$ cat config.mk
export PLATFORM = ihp-sg13g2
export DESIGN_NAME = clock_divider_multi
export DESIGN_NICKNAME = d
export VERILOG_FILES = /design/src/rtl/clock_divider_multi.sv
export SDC_FILE = /design/constraint.sdc
export NUM_CORES = 1
export LEC_CHECK = 0
export BUFFER_PORTS_ARGS = -buffer_cell sg13g2_buf_4
export CORE_MARGIN = 20
export CORE_UTILIZATION = 65
export DETAILED_ROUTE_END_ITERATION = 8
export GPL_TIMING_DRIVEN = 0
export HOLD_SLACK_MARGIN = 0.03
export PLACE_DENSITY = 0.83
export SLEW_MARGIN = 15
export SYNTH_ARGS = -nofsm -noshare
export SYNTH_HDL_FRONTEND = slang
export SYNTH_SLANG_ARGS = --single-unit
$ cat constraint.sdc
create_clock -name clk -period 4.5 [get_ports clk]
set_input_delay 0.45 -clock clk [delete_from_list [all_inputs] [get_ports clk]]
set_output_delay 0.45 -clock clk [all_outputs]
set_load 0.01 [all_outputs]
$ cat src/rtl/clock_divider_multi.sv
// -----------------------------------------------------------------------------
// clock_divider_multi
//   Runtime-programmable multi-channel clock divider / tick generator.
//   Each channel divides clk by 2*D, where D is the channel's active
//   half-period, and drives a 50% duty clock-enable waveform plus a
//   one-cycle tick in the cycle the waveform rises. New divisors are written
//   into a shadow register and applied at the channel's next half-period
//   boundary, so the waveform never glitches. A stopped channel (D=0)
//   picks up a new divisor on the next edge.
//
//   Optional feature macro: CLKDIV_PHASE_SYNC_EN
//     defined     : sync=1 restarts every running channel at phase zero
//                   (cnt=0, clk_out=0) and applies pending shadows.
//     not defined : sync is accepted but ignored; no sync logic is built.
//
// Ports
//   clk      in   1       system clock, posedge
//   rst_n    in   1       asynchronous active-low reset
//   wr_en    in   1       divisor write strobe
//   wr_ch    in   CH_W    channel index for the write (>= NUM_CH ignored)
//   wr_div   in   DIV_W   new half-period in clk cycles, 0 stops the channel
//   sync     in   1       phase-align strobe
//   clk_out  out  NUM_CH  divided waveform per channel (registered)
//   tick     out  NUM_CH  one-cycle pulse when clk_out[i] rises (registered)
//   pending  out  NUM_CH  shadow divisor written but not yet applied
// -----------------------------------------------------------------------------
module clock_divider_multi #(
  parameter  int NUM_CH    = 4,
  parameter  int DIV_W     = 16,
  parameter  int DIV_RESET = 1,
  localparam int CH_W      = (NUM_CH > 1) ? $clog2(NUM_CH) : 1
) (
  input  logic              clk,
  input  logic              rst_n,
  input  logic              wr_en,
  input  logic [CH_W-1:0]   wr_ch,
  input  logic [DIV_W-1:0]  wr_div,
  input  logic              sync,
  output logic [NUM_CH-1:0] clk_out,
  output logic [NUM_CH-1:0] tick,
  output logic [NUM_CH-1:0] pending
);

  localparam int unsigned      NUM_CH_U  = NUM_CH;
  localparam logic [DIV_W-1:0] DIV_RST_V = DIV_W'(DIV_RESET);
  localparam logic [DIV_W-1:0] DIV_ZERO  = {DIV_W{1'b0}};
  localparam logic [DIV_W-1:0] DIV_ONE   = {{(DIV_W-1){1'b0}}, 1'b1};

  logic wr_valid_s;
  logic sync_s;

  // Qualify the write strobe: indices beyond the last channel are dropped.
  always_comb begin
    wr_valid_s = 1'b0;
    if (wr_en && (32'(wr_ch) < NUM_CH_U)) begin
      wr_valid_s = 1'b1;
    end else begin
      wr_valid_s = 1'b0;
    end
  end

`ifdef CLKDIV_PHASE_SYNC_EN
  assign sync_s = sync;
`else
  // Port kept for a uniform interface; it has no effect in this build.
  logic sync_unused_s;
  assign sync_unused_s = sync;
  assign sync_s        = 1'b0;
`endif

  for (genvar i = 0; i < NUM_CH; i++) begin : g_ch
    logic [DIV_W-1:0] cnt_r;
    logic [DIV_W-1:0] active_r;
    logic [DIV_W-1:0] shadow_r;
    logic             pending_r;
    logic             clk_out_r;
    logic             tick_r;

    logic [DIV_W-1:0] cnt_nx_s;
    logic [DIV_W-1:0] active_nx_s;
    logic [DIV_W-1:0] shadow_nx_s;
    logic [DIV_W-1:0] next_div_s;
    logic             pending_nx_s;
    logic             clk_out_nx_s;
    logic             tick_nx_s;
    logic             wr_hit_s;
    logic             running_s;
    logic             boundary_s;

    assign wr_hit_s   = wr_valid_s && (wr_ch == CH_W'(i));
    assign running_s  = (active_r != DIV_ZERO);
    // cnt never exceeds active-1, so equality marks the last cycle of a half-period.
    assign boundary_s = running_s && (cnt_r == (active_r - DIV_ONE));

    // Channel next-state: sync, stopped, boundary and mid-period cases.
    always_comb begin
      cnt_nx_s     = cnt_r;
      active_nx_s  = active_r;
      shadow_nx_s  = shadow_r;
      pending_nx_s = pending_r;
      clk_out_nx_s = clk_out_r;
      tick_nx_s    = 1'b0;
      next_div_s   = active_r;

      if (sync_s && running_s) begin
        // Restart at phase zero; a same-cycle write waits as pending.
        cnt_nx_s     = DIV_ZERO;
        clk_out_nx_s = 1'b0;
        if (pending_r) begin
          active_nx_s = shadow_r;
        end else begin
          active_nx_s = active_r;
        end
        if (wr_hit_s) begin
          shadow_nx_s  = wr_div;
          pending_nx_s = 1'b1;
        end else begin
          pending_nx_s = 1'b0;
        end
      end else if (!running_s) begin
        // Stopped: no boundary to wait for, a pending value applies next edge.
        cnt_nx_s     = DIV_ZERO;
        clk_out_nx_s = 1'b0;
        if (wr_hit_s) begin
          shadow_nx_s  = wr_div;
          pending_nx_s = 1'b1;
        end else if (pending_r) begin
          active_nx_s  = shadow_r;
          pending_nx_s = 1'b0;
        end else begin
          pending_nx_s = 1'b0;
        end
      end else if (boundary_s) begin
        // A write landing on the boundary bypasses the shadow.
        cnt_nx_s = DIV_ZERO;
        if (wr_hit_s) begin
          next_div_s  = wr_div;
          shadow_nx_s = wr_div;
        end else if (pending_r) begin
          next_div_s  = shadow_r;
          shadow_nx_s = shadow_r;
        end else begin
          next_div_s  = active_r;
          shadow_nx_s = shadow_r;
        end
        active_nx_s  = next_div_s;
        pending_nx_s = 1'b0;
        if (next_div_s == DIV_ZERO) begin
          clk_out_nx_s = 1'b0;
          tick_nx_s    = 1'b0;
        end else begin
          clk_out_nx_s = ~clk_out_r;
          tick_nx_s    = ~clk_out_r;
        end
      end else begin
        cnt_nx_s = cnt_r + DIV_ONE;
        if (wr_hit_s) begin
          shadow_nx_s  = wr_div;
          pending_nx_s = 1'b1;
        end else begin
          shadow_nx_s  = shadow_r;
          pending_nx_s = pending_r;
        end
      end
    end

    // Channel state registers with asynchronous reset.
    always_ff @(posedge clk or negedge rst_n) begin
      if (!rst_n) begin
        cnt_r     <= DIV_ZERO;
        active_r  <= DIV_RST_V;
        shadow_r  <= DIV_RST_V;
        pending_r <= 1'b0;
        clk_out_r <= 1'b0;
        tick_r    <= 1'b0;
      end else begin
        cnt_r     <= cnt_nx_s;
        active_r  <= active_nx_s;
        shadow_r  <= shadow_nx_s;
        pending_r <= pending_nx_s;
        clk_out_r <= clk_out_nx_s;
        tick_r    <= tick_nx_s;
      end
    end

    assign clk_out[i] = clk_out_r;
    assign tick[i]    = tick_r;
    assign pending[i] = pending_r;
  end

endmodule

==> out/qor.yml, run 1 <==
status:
  outcome: "complete, no violations"
floorplanning:
  num_io_pins: 34
  start_util_pct: 67.5
  dieHeight_um: 224
  fp.dieW_um: 224
  num_rows: 47
  tap_cells: 0
  core_mm2: 0.0327
  dieArea_mm2: 0.0502
sta:
  clock_skew_ns: 0.00800
  fin_crit_ns: 2.43
  layout_setup_ws_ns: 2.07
  setup_viol: 0
  fmax_mhz: 411
  final-hold-violation-count: 0
  hold_slack_ns: 0.286
  drv_fanout: 0
  slew_headroom_pct: 82.5
  worstMarginPinSlew_ns: 0.438
  fin_setup_tns_ns: 0
  slew_violations: 0
  post-route-period-util_pct: 54.1
  rsz0062_at_grt: "no"
grt:
  grt_pass1_vias: 10500
  grt_pass1_wl_mm: 68.0
  grt_overflow: 0
  antenna_found_initial: 0
  grt_max_degree: 9
  grt_use_total_pct: 11.1
route:
  vias: 10700
  viasPerCell: 6.77
  drtAntennaViolNets: 0
  wl_per_cell_um: 26.9
  first_iter_violations: 640
  first_pass_iters: 5
  drt_wl_total_mm: 42.6
  drc: 0
power_and_ir_drop:
  power_density_mw_per_mm2: 177
  p_leak_nw: 685
  ir_drop_v: 0.00394
  finalPower_mw: 4.31
finish:
  final_layout_size_suffix_gt1_share_pct: 7.21
  fin_nets: 1602
  diodes: 0
  areaGrowthSynthToFinish_pct: 10.8
  final_cells: 1581
synthesis:
  synth_top_area_share_pct: 45.4
  syn_nets: 1459
  ys_top_cells_by_area: "dfrbpq_1 45%, o21ai_1 4.6%, nor2_1 4.4%"
  synth_top_area_cell: "dfrbpq_1"
  synth_warnings: 1
  syn_avg_cell_area_um2: 15.3
  synthCells: 1437
  ys_seq_elements: 204
  synth_area_mm2: 0.0220
  synth_cell_types: 35
  synth_ff_type: "dfrbpq_1"
  ys_seq_area_share_pct: 45.4
clocking:
  clock_latency_ns: 0.30
  ctsResizeCount: 0
  cts_buffers: 31
  cts_tree: "built"
  cts.sinks: 204
  clockBufferDepth: 3
  post-cts-setup-buffers: 0
  hold_buffers: 0
  cts-htree-levels: 2
  cts_root_buffer: "buf_8"
  clkTransAtPathRegs_ns: 0.03
setup_path:
  end_kind: "flip-flop"
  crit_fanout: 8
  critPathKind: "flip-flop to flip-flop"
  arrival_ns: 2.59
  critPathLaunchType: "flip-flop"
  cp_data_required_time_ns: 4.65
min_path:
  hp-class: "flip-flop to flip-flop"
placed_design:
  placed_cells: 1547
  hpwl_mm: 32.5
  place_congestion: 0.491
  numPortBuffers: 24
  place_ws_ns: 2.12
flow_run:
  drv_cap: 0
cells in the mapped netlist (37+ instances only):
| master | n |
|---|---|
| inv_1 | 108 |
| buf_1 | 99 |
| xor2_1 | 48 |
| xnor2_1 | 53 |
| nand2_1 | 106 |
| nand3_1 | 46 |
| a221oi_1 | 37 |
| a21oi_1 | 98 |
| a22oi_1 | 42 |
| nor2_1 | 134 |
| nor2b_1 | 50 |
| nand4_1 | 42 |
| dfrbpq_1 | 204 |
| mux2_1 | 53 |
| o21ai_1 | 112 |
cells by family (layout without fill, tap and decap cells):
logic type             after synthesis  in the layout  share of synthesized area, %
flip-flops                         204            204                          45.4
AO/OA/AOI/OAI                      299            299                          13.7
XOR/XNOR                           101            101                          6.66
multiplexers                        53             53                          4.37
AND/OR/NAND/NOR                    534            534                          21.6
buffers and inverters              246            390                          8.29
routing by layer:
layer   wire length (um)  track usage [%]  up-vias
Metal1                 -                -     5336
Metal2             22300             29.0     4960
Metal3             17500             16.2      412
Metal4              2750            0.747        2
Metal5                31                0        -
power breakdown:
group / internal, mW / switching, mW
clock network: 0.982 / 0.527
registers: 2.51 / 0.0443
logic: 0.0960 / 0.154
total: 3.59 / 0.726
worst max-delay path: stages (launching register included):
cell,delay (ns)
dfrbpq_1,0.22
nor4_2,0.20
a221oi_1,0.14
a21o_1,0.14
a221oi_1,0.13
nand4_1,0.35
o21ai_1,0.25
buf_8,0.13
buf_1,0.18
buf_8,0.13
buf_1,0.17
a21oi_1,0.13
a221oi_1,0.10
final cells by class:
class / instances / area, um^2
plain buffers: 138 / 1240
inverters: 108 / 588
repair buffers: 110 / 973
clock buffers: 33 / 1390
clock inverters: 1 / 10.9
fillers: 1388 / 8260
flip-flops and latches: 204 / 9990
multi-input cells: 987 / 10200
final timing paths:
check / startpoint / endpoint / slack [ns] / cells after the start
min: g_ch[1].shadow_r[9] / g_ch[1].shadow_r[9] / 0.29 / 2
max: g_ch[3].active_r[12] / g_ch[3].active_r[8] / 2.07 / 12
max in group asynchronous: rst_n / g_ch[0].active_r[6] / 3.33 / 4
max reg2reg: g_ch[3].active_r[12] / g_ch[3].active_r[8] / 2.07 / 12
min reg2reg: g_ch[1].shadow_r[9] / g_ch[1].shadow_r[9] / 0.29 / 2
min in group asynchronous: rst_n / g_ch[1].cnt_r[9] / 0.54 / 2
placed cells by master, fill, tap and decap left out, types with 3 or more instances in the layout:
cell | netlist | layout
a21o_1 | 8 | 8
a21oi_1 | 98 | 98
a221oi_1 | 37 | 37
a22oi_1 | 42 | 42
and2_1 | 21 | 21
and3_1 | 7 | 7
and4_1 | 7 | 7
buf_1 | 99 | 185
buf_16 | 0 | 28
buf_2 | 22 | 22
buf_4 | 9 | 33
buf_8 | 8 | 13
dfrbpq_1 | 204 | 204
inv_1 | 108 | 108
mux2_1 | 53 | 53
nand2_1 | 106 | 106
nand2b_1 | 28 | 28
nand3_1 | 46 | 46
nand3b_1 | 3 | 3
nand4_1 | 42 | 42
nor2_1 | 134 | 134
nor2_2 | 3 | 3
nor2b_1 | 50 | 50
nor2b_2 | 3 | 3
nor3_1 | 27 | 27
nor4_1 | 28 | 28
nor4_2 | 6 | 6
o21ai_1 | 112 | 112
or2_1 | 11 | 11
or3_1 | 5 | 5
or4_1 | 4 | 4
xnor2_1 | 53 | 53
xor2_1 | 48 | 48
metrics by stage:
step / util [%] / cell area (um^2)
floorplan: - / 22000
global route: 74.7 / 24400
CTS: 74.7 / 24400
detailed placement: 70.4 / 23000
finish: 74.7 / 24400
global placement: 68.5 / 22400
state kept, by name, summed over array words and instances (netlist names):
| signal | flops |
|---|---|
| g_ch.cnt_r | 64 |
| g_ch.shadow_r | 64 |
| g_ch.tick_r | 4 |
| g_ch.active_r | 64 |
| g_ch.clk_out_r | 4 |
| g_ch.pending_r | 4 |
Power figures use the tool's default switching activity.
==> run 2, diff against run 1 <==
--- a/config.mk
+++ b/config.mk
@@ -7,11 +7,11 @@
 export LEC_CHECK = 0
 export BUFFER_PORTS_ARGS = -buffer_cell sg13g2_buf_4
 export CORE_MARGIN = 20
-export CORE_UTILIZATION = 65
+export CORE_UTILIZATION = 56
 export DETAILED_ROUTE_END_ITERATION = 8
 export GPL_TIMING_DRIVEN = 0
 export HOLD_SLACK_MARGIN = 0.03
-export PLACE_DENSITY = 0.83
+export PLACE_DENSITY = 0.76
 export SLEW_MARGIN = 15
 export SYNTH_ARGS = -nofsm -noshare
 export SYNTH_HDL_FRONTEND = slang
==> constraint.sdc (replaced) <==
create_clock -name clk -period 2.1 [get_ports clk]
set_input_delay 0.21 -clock clk [delete_from_list [all_inputs] [get_ports clk]]
set_output_delay 0.21 -clock clk [all_outputs]
set_load 0.01 [all_outputs]
==> out/qor.yml, run 2 (synthesis gave the netlist of run 1 again) <==
grt:
  grt_use_total_pct: 10.1  # -1.0 points
  grt_pass1_wl_mm: 70.1  # +3.1%
  grt_max_degree: 9  # unchanged
  antenna_found_initial: 0  # unchanged
  grt_overflow: 0  # unchanged
  grt_pass1_vias: 10500  # +0.66%
status:
  outcome: "complete, no violations"
setup_path:
  cpPeakStageDelay_ns: 0.23  # -0.12 ns
  r2r-end: "g_ch[3].active_r[9]"
  path_delay_family: "compound AO/OA/AOI/OAI gates"
  crit_fanout: 8  # unchanged
  critPathKind: "flip-flop to flip-flop"
  crit_buf_inv: 5  # +1
  crit_top_cell: "a221oi_1"
  critPathLaunchType: "flip-flop"
  arrival_ns: 2.18  # -0.41 ns
  end_kind: "flip-flop"
  reg2regPathDepth: 13  # +1
  rrSetupSlack_ns: 0.07  # -2.00 ns
  r2r-start: "g_ch[3].active_r[11]"
  crit_chain: "nor4_2 -> a221oi_1 -> a21o_1 -> a221oi_1 -> nand4_1 -> o21ai_1 -> buf_2 -> buf_8 -> buf_4 -> buf_8 -> buf_4 -> a21oi_1 -> a221oi_1"
  critPathSlowestCell: "dfrbpq_1"
  cp_data_required_time_ns: 2.25  # -2.40 ns
route:
  wl_metal3_mm: 18.0  # +3.0%
  metal2_length_mm: 23.6  # +5.9%
  first_iter_violations: 807  # +26%
  first_pass_iters: 5  # unchanged
  wl_per_cell_um: 27.5  # +2.1%
  drt_wl_total_mm: 44.5  # +4.5%
  dr_wl_metal4_mm: 2.85  # +3.4%
  top_layer_used: "Metal5"
  viasPerCell: 6.67  # -1.5%
  vias: 10800  # +0.84%
  drc: 0  # unchanged
  drtAntennaViolNets: 0  # unchanged
floorplanning:
  fp.dieW_um: 238  # +6.4%
  start_util_pct: 57.8  # -9.7 points
  num_rows: 51  # +8.5%
  dieArea_mm2: 0.0568  # +13%
  core_mm2: 0.0381  # +17%
  num_io_pins: 34  # unchanged
  tap_cells: 0  # unchanged
  dieHeight_um: 238  # +6.4%
power_and_ir_drop:
  pwr-share-seq_pct: 59.1  # about the same
  p_comb_share_pct: 5.9  # about the same
  p_leak_nw: 990  # +44%
  finalPower_mw: 9.26  # +110%
  swShare_pct: 16.9  # +0.10 points
  power_density_mw_per_mm2: 372  # +110%
  clkPwrFrac_pct: 35.0  # about the same
  switchingPower_mw: 1.57  # +120%
  ir_drop_v: 0.00674  # +71%
  p_int_mw: 7.69  # +110%
clocking:
  cts_root_buffer: "buf_8"
  clock_latency_ns: 0.31  # about the same
  cts-htree-levels: 2  # unchanged
  cts_tree: "built"
  clockBufferDepth: 3  # unchanged
  clkTransAtPathRegs_ns: 0.03  # about the same
  hold_buffers: 0  # unchanged
  cts.sinks: 204  # unchanged
  cts_buffers: 31  # unchanged
finish:
  final_cells: 1619  # +2.4%
  largest_registers: "g_ch.active_r (64), g_ch.cnt_r (64), g_ch.shadow_r (64)"
  fin_nets: 1640  # +2.4%
  design_area_mm2: 0.0249  # +1.8%
  final_util_pct: 65.2  # -9.5 points
  final_common_cell: "buf_1"
  num-fill-cells: 1878  # +35%
  areaGrowthSynthToFinish_pct: 12.8
  final_layout_size_suffix_gt1_share_pct: 9.26  # +2.1 points
  final_cell_mix: "204 x buf_1, 197 x dfrbpq_1, 132 x nor2_1"
  diodes: 0  # unchanged
sta:
  fmax_mhz: 493  # +20%
  layout_setup_ws_ns: 0.0700  # -2.00 ns
  fin_crit_ns: 2.03  # -0.405 ns
  slew_violations: 0  # unchanged
  hold_slack_ns: 0.0746  # -0.212 ns
  worstMarginPinSlew_ns: 0.603  # +0.165 ns
  drv_fanout: 0  # unchanged
  setup_viol: 0  # unchanged
  final-hold-violation-count: 0  # unchanged
  clock_skew_ns: 0.00556  # -0.00243 ns
  slew_headroom_pct: 76.0  # -6.6 points
  fin_setup_tns_ns: 0  # unchanged
  post-route-period-util_pct: 96.7  # +43 points
placed_design:
  numPortBuffers: 24  # unchanged
  hpwl_mm: 33.1  # +1.8%
  place_congestion: 0.471  # -4.0%
  placed_area_mm2: 0.0230  # about the same
  placed_cells: 1549  # +0.13%
  place_ws_ns: -0.289  # -2.41 ns
min_path:
  hp-class: "input pin to flip-flop"
  hold_end: "g_ch[2].shadow_r[3]"
  hp-start: "wr_div[3]"
  min_delay_path_depth: 3  # +1
flow_run:
  drv_cap: 0  # unchanged
-- run 2: cell count changes in the layout (fill, tap and decap cells not counted), moves of 4 or more --
| cell | delta |
|---|---|
| buf_2 | +10 |
| dfrbpq_1 | -7 |
| buf_4 | +8 |
| dfrbpq_2 | +7 |
| nor3_2 | +4 |
| nor3_1 | -4 |
| buf_1 | +19 |
-- run 2: what timing repair did --
item	in CTS	in global routing
setup buffers	19	22
endpoints found under the hold margin	0	0
setup endpoints to repair	60	78
resized for setup	11	30
pin swaps	7	18
-- run 2: how the worst max path moves through the flow --
stage	startpoint	to	slack [ns]	cells after the start
3_3_place_gp	g_ch[3].active_r[14]	g_ch[3].active_r[9]	0.15	10
2_1_floorplan	g_ch[2].active_r[5]	g_ch[2].active_r[12]	0.38	12
4_1_cts	g_ch[3].active_r[14]	g_ch[3].active_r[9]	0.005	12
5_1_grt	g_ch[3].active_r[11]	g_ch[3].active_r[9]	-0.05	13
3_5_place_dp	g_ch[0].active_r[0]	g_ch[0].cnt_r[13]	-0.29	15
6_report	g_ch[3].active_r[11]	g_ch[3].active_r[9]	0.07	13
-- run 2: worst register-to-register path: stages (launching register included) --
cell and delay (ns):
dfrbpq_1 0.23, nor4_2 0.20, a221oi_1 0.16, a21o_1 0.14, a221oi_1 0.14, nand4_1 0.20, o21ai_1 0.16, buf_2 0.11
buf_8 0.07, buf_4 0.10, buf_8 0.08, buf_4 0.11, a21oi_1 0.08, a221oi_1 0.10
-- run 2: per-layer routing --
layer	GRT usage [%]	vias up
Metal1	-	5419
Metal2	26.4	4938
Metal3	14.5	438
Metal4	0.890	5
Metal5	0	-
-- run 2: cell type report --
type	instances	area [um^2]	share of cell area, %
clock inverters	1	10.9	0.0438
flip-flops and latches	204	10000	40.3
repair buffers	152	1350	5.44
plain buffers	134	1230	4.94
multi-input cells	987	10300	41.4
clock buffers	33	1390	5.59
inverters	108	588	2.37
-- run 2: power by group through the flow --
stage                     sequential, mW  clock (mW)  combinational (mW)
after detailed placement            5.50           0               0.528
after floorplan                     5.48           0               0.326
after CTS                           5.47        3.26               0.536
final                               5.47        3.24               0.542
after global placement              5.51           0               0.482
after global routing                5.48        3.38               0.601
